`src/rtl/button_event_decoder.sv`:
```
// button_event_decoder
// Turns a raw, bouncy, asynchronous push-button into a clean debounced level
// and classifies each gesture as a short, double or long press. Every
// classified gesture produces a one-cycle event with a 2-bit code and steps a
// wrap-around mode index that the LED pattern blocks consume directly.
module button_event_decoder #(
    parameter int unsigned DEBOUNCE_CYCLES = 250_000,
    parameter int unsigned LONG_CYCLES     = 25_000_000,
    parameter int unsigned GAP_CYCLES      = 7_500_000,
    parameter int unsigned MODE_COUNT      = 5
) (
    input  logic       clk,
    input  logic       rst,
    input  logic       btn,
    output logic       btn_level,
    output logic       event_valid,
    output logic [1:0] event_code,
    output logic [2:0] mode
);

    // Counter widths. The gesture timer has one spare bit so that it can sit
    // at its saturation value well above every threshold it is compared with.
    localparam int unsigned DB_W  = $clog2(DEBOUNCE_CYCLES) + 1;
    localparam int unsigned TMR_W = $clog2(LONG_CYCLES) + 1;

    // Thresholds are compared against the value a counter holds *before* the
    // edge, so "reached N" means the count currently reads N-1.
    localparam logic [DB_W-1:0]  DB_LAST   = DB_W'(DEBOUNCE_CYCLES - 1);
    localparam logic [TMR_W-1:0] LONG_LAST = TMR_W'(LONG_CYCLES - 1);
    localparam logic [TMR_W-1:0] GAP_LAST  = TMR_W'(GAP_CYCLES - 1);
    localparam logic [TMR_W-1:0] TMR_MAX   = '1;
    localparam logic [2:0]       MODE_LAST = 3'(MODE_COUNT - 1);

    // Event codes presented on event_code.
    localparam logic [1:0] CODE_NONE   = 2'b00;
    localparam logic [1:0] CODE_SHORT  = 2'b01;
    localparam logic [1:0] CODE_DOUBLE = 2'b10;
    localparam logic [1:0] CODE_LONG   = 2'b11;

    typedef enum logic [2:0] {
        IDLE,
        PRESS1,
        GAP,
        PRESS2,
        HOLD
    } state_t;

    logic              sync_meta;
    logic              sync_btn;
    logic [DB_W-1:0]   db_count;
    logic              db_toggle;
    logic              level_rise;
    logic              level_fall;
    state_t            state;
    logic [TMR_W-1:0]  timer;
    logic [TMR_W-1:0]  timer_inc;
    logic [2:0]        mode_up;
    logic [2:0]        mode_down;

    // Two-flop synchroniser bringing the asynchronous button into clk domain.
    always_ff @(posedge clk or posedge rst) begin
        if (rst) begin
            sync_meta <= 1'b0;
            sync_btn  <= 1'b0;
        end else begin
            sync_meta <= btn;
            sync_btn  <= sync_meta;
        end
    end

    // The debouncer flips the level on the same edge the stable count is
    // reached; the classifier uses this strobe so it reacts on that edge too.
    assign db_toggle  = (sync_btn != btn_level) && (db_count == DB_LAST);
    assign level_rise = db_toggle && !btn_level;
    assign level_fall = db_toggle &&  btn_level;

    // Debouncer: accept a new level only after it has been stable long enough.
    always_ff @(posedge clk or posedge rst) begin
        if (rst) begin
            db_count  <= '0;
            btn_level <= 1'b0;
        end else if (sync_btn == btn_level) begin
            db_count  <= '0;
        end else if (db_toggle) begin
            db_count  <= '0;
            btn_level <= ~btn_level;
        end else begin
            db_count  <= db_count + 1'b1;
        end
    end

    // Saturating increment: the timer parks at its maximum instead of
    // wrapping, so a very long hold can never look short again.
    assign timer_inc = (timer == TMR_MAX) ? timer : timer + 1'b1;

    // Wrap-around neighbours of the current mode.
    assign mode_up   = (mode == MODE_LAST) ? 3'd0 : mode + 3'd1;
    assign mode_down = (mode == 3'd0) ? MODE_LAST : mode - 3'd1;

    // Gesture classifier with registered event outputs and mode index.
    always_ff @(posedge clk or posedge rst) begin
        if (rst) begin
            state       <= IDLE;
            timer       <= '0;
            event_valid <= 1'b0;
            event_code  <= CODE_NONE;
            mode        <= 3'd0;
        end else begin
            event_valid <= 1'b0;
            event_code  <= CODE_NONE;
            case (state)
                IDLE: begin
                    if (level_rise) begin
                        state <= PRESS1;
                        timer <= '0;
                    end
                end
                PRESS1: begin
                    // The long threshold is checked first: a release landing on
                    // the very edge the hold reaches LONG_CYCLES still counts as
                    // long, and the FSM then skips HOLD since the button is gone.
                    if (timer == LONG_LAST) begin
                        event_valid <= 1'b1;
                        event_code  <= CODE_LONG;
                        mode        <= 3'd0;
                        timer       <= timer_inc;
                        state       <= level_fall ? IDLE : HOLD;
                    end else if (level_fall) begin
                        state <= GAP;
                        timer <= '0;
                    end else begin
                        timer <= timer_inc;
                    end
                end
                GAP: begin
                    // Expiry beats a simultaneous new press; that press is kept
                    // by going straight to PRESS1 with a fresh timer.
                    if (timer == GAP_LAST) begin
                        event_valid <= 1'b1;
                        event_code  <= CODE_SHORT;
                        mode        <= mode_up;
                        timer       <= '0;
                        state       <= level_rise ? PRESS1 : IDLE;
                    end else if (level_rise) begin
                        state <= PRESS2;
                        timer <= '0;
                    end else begin
                        timer <= timer_inc;
                    end
                end
                PRESS2: begin
                    // The second press length is irrelevant; only its release
                    // matters, so it can never turn into a long press.
                    if (level_fall) begin
                        event_valid <= 1'b1;
                        event_code  <= CODE_DOUBLE;
                        mode        <= mode_down;
                        state       <= IDLE;
                    end
                end
                HOLD: begin
                    if (level_fall) begin
                        state <= IDLE;
                    end
                end
                default: begin
                    state <= IDLE;
                    timer <= '0;
                end
            endcase
        end
    end

endmodule

```
`config.mk`:
```
export PLATFORM = ihp-sg13g2
export DESIGN_NAME = button_event_decoder
export DESIGN_NICKNAME = d
export VERILOG_FILES = /design/src/rtl/button_event_decoder.sv
export SDC_FILE = /design/constraint.sdc
export NUM_CORES = 1
export LEC_CHECK = 0
export ABC_AREA = 1
export BUFFER_PORTS_ARGS = -buffer_cell sg13g2_buf_2
export CAP_MARGIN = 40
export CORE_ASPECT_RATIO = 0.6
export CORE_MARGIN = 20
export CORE_UTILIZATION = 55
export CTS_CLUSTER_SIZE = 4
export DETAILED_ROUTE_END_ITERATION = 8
export HOLD_SLACK_MARGIN = 0.08
export PLACE_DENSITY_LB_ADDON = 0.1
export SYNTH_ARGS = -nofsm -noshare
export SYNTH_HDL_FRONTEND = slang
export SYNTH_SLANG_ARGS = --single-unit
```
`constraint.sdc`:
```
create_clock -name clk -period 1.8 [get_ports clk]
set_input_delay 0.27 -clock clk [delete_from_list [all_inputs] [get_ports clk]]
set_output_delay 0.27 -clock clk [all_outputs]
set_load 0.01 [all_outputs]
```
==> metrics.yaml, run 1 <==
clockRootBuffer: "buf_4"
cp_data_required_time_ns: 2.00
gr-usage-all-layers_pct: 6.95
clkLatencyLatePin_ns: 0.33
max_slew.worst_pin.slew_ns: 0.352
wire_per_inst_um: 21.1
clk_pin_slew_ns: 0.03
synthDominantAreaCellType: "dfrbpq_1"
grt_pass1_wl_um: 16100
setup_repair_after_global_routing_missed_its_margin: "yes"
post_route_antenna_net_violation_count: 0
clock.fmax_mhz: 570
level_count_of_the_clock_h_tree: 4
synth-main-ff-cell: "dfrbpq_1"
initial_antenna_violation_count: 0
layoutNonFillerInstCount: 492
power.ir.vdd_worst_v: 0.00536
min-delay-path-class: "register to register"
final_net_count: 490
clock_sinks: 57
synthDominantCellAreaShare_pct: 48.9
antenna_cells_inserted: 0
cellPowerDensity_nw_per_um2: 412
io-pin-count: 10
synthesis.yosys.warnings: 1
hold_worst_slack_ns: 0.206
gp_routability_congestion: 0.456
synth.cell_area_um2: 5710
final.setup_skew_ns: 0.00510
max-slew-margin-rel_pct: 86.0
endpoint_kind: "register"
drv_fanout: 1
arrival_time_at_the_worst_endpoint_ns: 1.95
initial_utilization_pct: 57.6
ys_ff_latch: 57
total_power_w: 0.00282
core_area_um2: 9910
n_tap_cell: 0
timing.final.crit_period_ns: 1.75
critical_path.slowest_cell: "dfrbpq_2"
cp_cell_sequence: "nand2_2 > nor2b_2 > nand2_2 > nor2_2 > and2_2 > buf_1 > buf_1 > buf_1 > buf_1 > buf_1 > buf_1 > buf_1 > buf_1 > buf_1 > buf_1 > buf_1 > buf_1 > buf_1 > nor2_1 > nor3_1"
ctsLongestPathBuffers: 2
die_height_um: 119
max_cap_violations: 0
grt_pass1_vias: 2906
grt_start_max_net_pins: 17
power.static_leakage_nw: 234
synthCells: 388
drive_gt1_share_pct: 15.0
routed_via_density: 5.90
drt_wirelength_um: 10400
crit_path_frequent_cell: "buf_1"
grt.overflow.total: 0
finalSetupViolCount: 0
layout.cells.most_common_list: "68 x buf_1, 60 x inv_1, 52 x dfrbpq_1"
worst_setup_path_start_kind: "register"
avgSynthCellArea_um2: 14.7
status: "finished, violations left"
report.final.hold_viol_count: 0
critPathKind: "register to register"
final-max-slew-violation-count: 0
synth_cell_type_count: 29
ys_top_cells_by_area: "dfrbpq_1 49%, o21ai_1 7.8%, nand2_1 7.4%"
dieArea_um2: 20400
violations: "fanout limit"
most_common_library_cell_in_the_layout_ignoring_fill_and_taps: "buf_1"
number_of_placement_rows: 20
fin_tns_setup_ns: 0
first_iter_violations: 153
cts_tree: "built"
placedCellCount: 424
fin_crit_sh_pct: 97.4
critPathMaxStageDelay_ns: 0.19
port_buffers: 9
hpwl_um: 7390
cts_bufs_inserted: 17
synthToLayoutAreaGrowth_pct: 19.9
reg2reg_setup_slack_ns: 0.05
dr_total_vias: 2903
drc: 0
synth_nets: 391
crit_path_max_fanout: 3
seq_area_frac_synth_pct: 48.9
chipWidth_um: 172
detailedRoute.firstPassIterationCount: 4
-- stage by stage --
stage          worst slack [ns]  area [um2]  util [%]
2_1_floorplan            0.0506        5710         -
5_1_grt                 -0.0698        6850      69.1
4_1_cts                  0.0196        6420      64.8
3_5_place_dp             0.0297        5970      60.3
6_report                 0.0462        6850      69.1
3_3_place_gp             0.0989        5970      60.3
-- cell usage after synthesis (4+ instances only) --
master	number
nand3_1	11
nor3_1	27
nand2b_1	4
dfrbpq_1	57
nand2_2	5
nor3_2	4
nor2_1	36
inv_1	56
nand4_1	12
nor2b_1	6
o21ai_1	49
xnor2_1	16
nand2_1	58
nor4_1	7
a21oi_1	13
-- worst max-delay path, delay by kind of cell (launching register included) --
| family | cells | cell delay, ns |
|---|---|---|
| buf+inv | 13 | 0.90 |
| flops | 1 | 0.19 |
| simple gates | 7 | 0.54 |
-- per-layer routing --
metal	vias up	GRT usage [%]	wire length, um
Metal4	2	0	244
Metal5	-	0	28
Metal1	1527	-	-
Metal2	1323	13.6	4670
Metal3	51	14.0	5450
-- final timing paths --
kind	from	to	cells past startpoint
min in group asynchronous	rst	timer[19]$_DFFE_PP0P_	2
max	db_count[1]$_DFF_PP0_	db_count[6]$_DFF_PP0_	20
max reg2reg	db_count[1]$_DFF_PP0_	db_count[6]$_DFF_PP0_	20
min	sync_meta$_DFF_PP0_	sync_btn$_DFF_PP0_	0
min reg2reg	sync_meta$_DFF_PP0_	sync_btn$_DFF_PP0_	0
max in group asynchronous	rst	timer[10]$_DFFE_PP0P_	4
-- logic make-up (layout without fill, tap and decap cells) --
family	Yosys count	after routing	synth area share, %
buf+inv	65	169	7.76
simple gates	181	181	27.8
flops	57	57	48.9
xor+xnor	19	19	4.83
compound gates	66	66	10.6
-- registers in the layout (all words and copies together) (netlist names) --
signal       flops
sync_meta        1
timer           26
mode             3
sync_btn         1
btn_level        1
db_count        19
event_code       2
state            3
event_valid      1
-- where the power goes --
| part | switching, W | internal [W] |
|---|---|---|
| sequential | 0.00000261 | 0.00172 |
| combinational | 0.0000255 | 0.0000105 |
| clock | 0.000381 | 0.000679 |
| total | 0.000409 | 0.00241 |
-- layout make-up --
type,instances,area [um2]
multi-input combinational,266,2550
inverter,58,328
clock inverter,7,38.1
timing repair buffer,87,738
sequential,57,2800
fill,468,3060
clock buffer,17,392
-- repair_timing --
item | in CTS | in global routing
endpoints found under the hold margin | 1 | 0
hold buffers | 1 | 0
setup endpoints to repair | 0 | 34
setup buffers | 0 | 43
gates resized for setup | 0 | 27
Note: power is estimated with default switching activity, not from simulation.
==> run 2: changes to the inputs <==
--- a/config.mk
+++ b/config.mk
@@ -8,12 +8,10 @@
 export ABC_AREA = 1
 export BUFFER_PORTS_ARGS = -buffer_cell sg13g2_buf_2
 export CAP_MARGIN = 40
-export CORE_ASPECT_RATIO = 0.6
 export CORE_MARGIN = 20
 export CORE_UTILIZATION = 55
 export CTS_CLUSTER_SIZE = 4
 export DETAILED_ROUTE_END_ITERATION = 8
-export HOLD_SLACK_MARGIN = 0.08
 export PLACE_DENSITY_LB_ADDON = 0.1
 export SYNTH_ARGS = -nofsm -noshare
 export SYNTH_HDL_FRONTEND = slang
==> run 2 against run 1 <==
Clock power barely moved. Count of clock-buffer cells in the layout stayed put. Flip-flop and latch count unchanged. Global-route usage is 0.20 points lower. Core utilization is 2.8 points lower. Worst setup slack gained 0.0047 ns. The run still ends with fanout limit unresolved. Critical path depth decreased by 7. Critical endpoint is now timer[2]$_DFFE_PP0P_. Sequential share of layout area grew 1.5 points. Sequential power barely moved. Highest routed layer is now Metal4. Die area decreased by 1.3%. Register-to-register slack about the same.
==> metrics.yaml, run 2 (synthesis results as in run 1) <==
status: "finished, violations left"
violations: "fanout limit"
grt.overflow.total: 0  # unchanged
die_height_um: 142  # +19%
finish.utilization_pct: 66.4  # -2.8 points
max_slew.worst_pin.slew_ns: 0.344  # -0.00794 ns
initial_utilization_pct: 57.3  # -0.27 points
detailedRoute.firstPassIterationCount: 4  # unchanged
regs_by_ff_count: "timer x26, db_count x19"
port_buffers: 9  # unchanged
first_iter_violations: 144  # -5.9%
drc: 0  # unchanged
chipWidth_um: 142  # -17%
layout.cells.most_common_list: "61 x inv_1, 53 x dfrbpq_1, 51 x nand2_1"
endpoint_kind: "register"
number_of_placement_rows: 26  # +30%
final-max-slew-violation-count: 0  # unchanged
antenna_cells_inserted: 0  # unchanged
n_tap_cell: 0  # unchanged
clock_sinks: 57  # unchanged
worst_setup_path_startpoint: "timer[1]$_DFFE_PP0P_"
core_area_um2: 9950  # +0.48%
reg2reg_setup_slack_ns: 0.05  # about the same
clk_pin_slew_ns: 0.03  # about the same
largest_register_ffs: 26  # unchanged
grt_pass1_wl_um: 15300  # -4.9%
dr_total_vias: 2725  # -6.1%
post-route-worst-setup-slack_ns: 0.0509  # +0.00469 ns
drive_gt1_share_pct: 14.1  # -0.91 points
clockRootBuffer: "buf_4"
dpl_worst_slack_ns: -0.0118  # -0.0415 ns
power.static_leakage_nw: 243  # +3.7%
stdcell_area_um2: 6600  # -3.5%
synthToLayoutAreaGrowth_pct: 15.7
max_cap_violations: 0  # unchanged
gr-usage-all-layers_pct: 6.75  # -0.20 points
critPathKind: "register to register"
max-slew-margin-rel_pct: 86.3  # +0.32 points
most_common_library_cell_in_the_layout_ignoring_fill_and_taps: "inv_1"
initial_antenna_violation_count: 0  # unchanged
io-pin-count: 10  # unchanged
critPathMaxStageDelay_ns: 0.20  # about the same
level_count_of_the_clock_h_tree: 4  # unchanged
cts_tree: "built"
dieArea_um2: 20100  # -1.3%
drt_wirelength_um: 9510  # -8.5%
cp_cell_sequence: "nand2_2 > nor3_2 > nand4_1 > nor3_2 > nand4_1 > nor3_2 > nand2_2 > inv_4 > nand2_2 > nor2_2 > buf_8 > o21ai_1 > o21ai_1"
cp_data_required_time_ns: 1.99  # about the same
path_buf_inv: 2  # -11
fin_tns_setup_ns: 0  # unchanged
gp_routability_congestion: 0.461  # +1.2%
grt_start_max_net_pins: 17  # unchanged
routed_via_density: 5.84  # -1.1%
fin_crit_sh_pct: 97.2  # -0.26 points
arrival_time_at_the_worst_endpoint_ns: 1.94  # about the same
drv_fanout: 1  # unchanged
wire_per_inst_um: 20.4  # -3.6%
hpwl_um: 6860  # -7.1%
min-delay-path-class: "register to register"
hold_worst_slack_ns: 0.196  # -0.00962 ns
cellPowerDensity_nw_per_um2: 426  # +3.4%
timing.hold.worst.start: "sync_meta$_DFF_PP0_"
cts_bufs_inserted: 17  # unchanged
crit_path_max_fanout: 8  # +5
clkLatencyLatePin_ns: 0.33  # about the same
post_route_antenna_net_violation_count: 0  # unchanged
cp_top_family: "simple AND/OR/NAND/NOR gates"
worst_setup_path_start_kind: "register"
timing.final.crit_period_ns: 1.75  # -0.00469 ns
grt_pass1_vias: 2750  # -5.4%
finalSetupViolCount: 0  # unchanged
setup_repair_after_global_routing_missed_its_margin: "yes"
final.setup_skew_ns: 0.00522  # +0.000124 ns
clock.fmax_mhz: 572  # +0.27%
power.ir.vdd_worst_v: 0.00660  # +23%
report.final.hold_viol_count: 0  # unchanged
cell_area_placed_um2: 5950  # -0.30%
final_net_count: 465  # -5.1%
ctsLongestPathBuffers: 2  # unchanged
critical_path.slowest_cell: "nand4_1"
registers.top_by_ff_count: "timer"
timing.rr.start: "timer[1]$_DFFE_PP0P_"
==> run 2: cell count changes in the layout (fill, tap and decap cells not counted), sizes merged <==
| cell | previous run | this run |
|---|---|---|
| buf | 103 | 78 |
==> run 2: path summary, 6_finish.rpt <==
path,endpoint,cells after the start
max,timer[2]$_DFFE_PP0P_,13
min reg2reg,sync_btn$_DFF_PP0_,0
max reg2reg,timer[2]$_DFFE_PP0P_,13
max in group asynchronous,timer[22]$_DFFE_PP0P_,4
min,sync_btn$_DFF_PP0_,0
min in group asynchronous,timer[5]$_DFFE_PP0P_,2
==> run 2: area by class of cell <==
class,instances,area [um2]
multi-input combinational,266,2530
clock inverter,7,38.1
clock buffer,17,392
sequential,57,2800
fill,502,3350
timing repair buffer,62,515
inverter,58,327
==> run 2: layer usage <==
| layer | share of wire, % | GRT usage, % | wire [um] |
|---|---|---|---|
| Metal3 | 43 | 10.6 | 4070 |
| Metal5 | 0 | 0 | 0 |
| Metal4 | 2.8 | 0 | 267 |
| Metal2 | 54 | 17.2 | 5180 |
==> run 2: per-stage QoR <==
step	total power, W	instances
detailed placement	0.00177	424
CTS	0.00283	448
finish	0.00281	467
floorplan	0.00176	388
global placement	0.00177	424
global route	0.00290	467
==> run 2: power breakdown <==
group | internal, W | switching [W]
combinational | 0.00000960 | 0.0000241
sequential | 0.00172 | 0.00000219
clock | 0.000679 | 0.000376
total | 0.00241 | 0.000403
==> run 2: worst register-to-register path, stage by stage, from the launching register on <==
cell and delay [ns]:
dfrbpq_2 0.19, nand2_2 0.06, nor3_2 0.11, nand4_1 0.19
nor3_2 0.13, nand4_1 0.20, nor3_2 0.15, nand2_2 0.10
inv_4 0.04, nand2_2 0.05, nor2_2 0.16, buf_8 0.14
o21ai_1 0.07, o21ai_1 0.05
==> run 2: timing repair <==
item	CTS	global route
setup endpoints to repair	8	35
pin swaps	0	16
hold endpoints to repair	0	1
resized for setup	1	20
hold buffers	0	1
setup buffers	0	18
==> run 3: changes to the inputs <==
--- a/config.mk
+++ b/config.mk
@@ -8,8 +8,10 @@
 export ABC_AREA = 1
 export BUFFER_PORTS_ARGS = -buffer_cell sg13g2_buf_2
 export CAP_MARGIN = 40
+export CELL_PAD_IN_SITES_DETAIL_PLACEMENT = 0
+export CELL_PAD_IN_SITES_GLOBAL_PLACEMENT = 1
 export CORE_MARGIN = 20
-export CORE_UTILIZATION = 55
+export CORE_UTILIZATION = 44
 export CTS_CLUSTER_SIZE = 4
 export DETAILED_ROUTE_END_ITERATION = 8
 export PLACE_DENSITY_LB_ADDON = 0.1
==> run 3 against run 2 <==
The flow still finishes with violations (fanout limit). Global-route usage down 0.61 points. Design area down 1.1%. Combinational power down 4%. Die area up 18%. Register-to-register slack better by 0.09 ns. Clock power about the same. Worst setup slack better by 0.093 ns. Sequential power about the same. Via count up 1.3%. Sequential share of layout area up 0.46 points. Core utilization down 14 points.
==> metrics.yaml, run 3 (synthesis results as in run 1) <==
final-max-slew-violation-count: 0  # unchanged
post-route-worst-setup-slack_ns: 0.144  # +0.0927 ns
max-slew-margin-rel_pct: 90.1  # +3.8 points
worst_setup_path_start_kind: "register"
max_slew.worst_pin.slew_ns: 0.248  # -0.0954 ns
largest_register_ffs: 26  # unchanged
critical_path.slowest_cell: "dfrbpq_2"
drt_wirelength_um: 10000  # +5.4%
clockRootBuffer: "buf_4"
multiInputGateArea_um2: 2510  # -0.72%
timing.hold.worst.start: "btn"
cp_data_required_time_ns: 2.00  # about the same
dieArea_um2: 23700  # +18%
synthToLayoutAreaGrowth_pct: 14.4
detailedRoute.firstPassIterationCount: 4  # unchanged
whs_endpoint: "sync_meta$_DFF_PP0_"
cellPowerDensity_nw_per_um2: 433  # +1.7%
dpl_worst_slack_ns: 0.0679  # +0.0797 ns
clock_sinks: 57  # unchanged
cts_bufs_inserted: 17  # unchanged
drv_fanout: 1  # unchanged
arrival_time_at_the_worst_endpoint_ns: 1.86  # -0.08 ns
path_buf_inv: 4  # +2
hpwl_um: 7450  # +8.6%
port_buffers: 9  # unchanged
clkLatencyLatePin_ns: 0.33  # about the same
chipWidth_um: 154  # +8.5%
routedLengthmetal2_um: 5410  # +4.5%
wl_metal3_um: 4450  # +9.3%
io-pin-count: 10  # unchanged
critPathMaxStageDelay_ns: 0.20  # about the same
number_of_placement_rows: 29  # +12%
clock.fmax_mhz: 604  # +5.6%
wire_per_inst_um: 21.9  # +7.4%
critPathKind: "register to register"
registers.top_by_ff_count: "timer"
fin_crit_sh_pct: 92.0  # -5.2 points
grt_start_max_net_pins: 17  # unchanged
report.final.hold_viol_count: 0  # unchanged
cp_cell_sequence: "nand2_2 > nor3_2 > nand4_1 > nor3_2 > nand4_1 > buf_2 > nor3_2 > nand2_2 > inv_4 > nand2_2 > nor2_2 > buf_8 > buf_8 > o21ai_1 > o21ai_1"
cts_tree: "built"
initial_utilization_pct: 46.0  # -11 points
dr_total_vias: 2760  # +1.3%
worstReg2RegEnd: "timer[0]$_DFFE_PP0P_"
grt_pass1_vias: 2847  # +3.5%
gr-usage-all-layers_pct: 6.13  # -0.61 points
reg2reg_setup_slack_ns: 0.14  # +0.09 ns
antenna_cells_inserted: 0  # unchanged
final_net_count: 456  # -1.9%
layout.cells.most_common_list: "62 x inv_1, 54 x dfrbpq_1, 52 x nand2_1"
cp_top_family: "simple AND/OR/NAND/NOR gates"
reg2reg_depth: 15  # +2
timing.rr.start: "timer[0]$_DFFE_PP0P_"
hold_path_depth: 1  # +1
drive_gt1_share_pct: 13.5  # -0.60 points
drc: 0  # unchanged
stdcell_area_um2: 6530  # -1.1%
level_count_of_the_clock_h_tree: 4  # unchanged
violations: "fanout limit"
layout.filler_cells: 737  # +47%
most_common_library_cell_in_the_layout_ignoring_fill_and_taps: "inv_1"
timing.final.crit_period_ns: 1.66  # -0.0927 ns
sequential_cell_area_um2: 2800  # about the same
cell_area_placed_um2: 5970  # +0.30%
endpoint_kind: "register"
gp_routability_congestion: 0.463  # +0.52%
core_area_um2: 12400  # +25%
grt.overflow.total: 0  # unchanged
max_cap_violations: 0  # unchanged
status: "finished, violations left"
final.setup_skew_ns: 0.00366  # -0.00156 ns
power.static_leakage_nw: 394  # +62%
min-delay-path-class: "primary input to register"
power.ir.vdd_worst_v: 0.00740  # +12%
cell_depth_of_the_worst_setup_path: 15  # +2
first_iter_violations: 105  # -27%
wl_metal4_um: 164  # -39%
post_route_antenna_net_violation_count: 0  # unchanged
regs_by_ff_count: "timer x26, db_count x19"
clk_pin_slew_ns: 0.03  # about the same
finalSetupViolCount: 0  # unchanged
ctsLongestPathBuffers: 2  # unchanged
n_tap_cell: 0  # unchanged
routed_via_density: 6.03  # +3.3%
grt_pass1_wl_um: 16500  # +7.5%
crit_path_max_fanout: 8  # unchanged
die_height_um: 154  # +8.5%
initial_antenna_violation_count: 0  # unchanged
==> run 3: power by group <==
group,total [W],internal (W),switching (W)
clock network,0.00107,0.000680,0.000393
registers,0.00172,0.00172,0.00000220
logic,0.0000326,0.00000811,0.0000244
total,0.00283,0.00241,0.000419
==> run 3: cell type report <==
cell class	instances	share of cell area, %
inverter	58	4.97
sequential	57	42.8
clock buffer	17	6.00
clock inverter	7	0.583
timing repair buffer	53	7.09
multi-input combinational	266	38.5
==> run 3: worst max-delay path by stage <==
stage                               start                endpoint  slack (ns)
finish               timer[0]$_DFFE_PP0P_    timer[0]$_DFFE_PP0P_        0.14
global route         timer[2]$_DFFE_PP0P_    timer[0]$_DFFE_PP0P_       -0.01
global placement    db_count[0]$_DFF_PP0_  db_count[18]$_DFF_PP0_        0.11
detailed placement   timer[0]$_DFFE_PP0P_   timer[22]$_DFFE_PP0P_        0.07
floorplan            timer[0]$_DFFE_PP0P_    timer[7]$_DFFE_PP0P_        0.05
CTS                 db_count[0]$_DFF_PP0_    state[0]$_DFFE_PP0P_        0.05
==> run 3: metrics by stage <==
stage	std cells	TNS [ns]	util [%]	hold WS [ns]	power (W)
finish	458	0	52.6	0.0285	0.00283
global route	458	-0.0566	52.6	0.00137	0.00291
CTS	450	0	51.6	0.0207	0.00284
detailed placement	426	0	48.1	0.184	0.00177
global placement	426	0	48.1	0.193	0.00177
floorplan	388	0	-	0.184	0.00176
==> run 3: timing repair <==
| action | 4_1_cts | 5_1_grt |
|---|---|---|
| setup buffers | 0 | 8 |
| hold buffers | 0 | 0 |
| setup endpoints to repair | 0 | 34 |
| gates resized for setup | 0 | 16 |
==> run 3: worst reg2reg max path: stages (launching register included) <==
cell and delay, ns:
dfrbpq_2 0.20, nand2_2 0.07, nor3_2 0.09, nand4_1 0.17, nor3_2 0.11, nand4_1 0.12, buf_2 0.11, nor3_2 0.09
nand2_2 0.09, inv_4 0.04, nand2_2 0.05, nor2_2 0.09, buf_8 0.10, buf_8 0.08, o21ai_1 0.06, o21ai_1 0.05
==> run 3: per-layer routing <==
metal	vias to the layer above	GRT usage, %	share of wire, %
Metal4	0	0	1.6
Metal2	1249	15.3	54
Metal3	39	9.85	44
Metal1	1472	-	-
Metal5	-	0	0
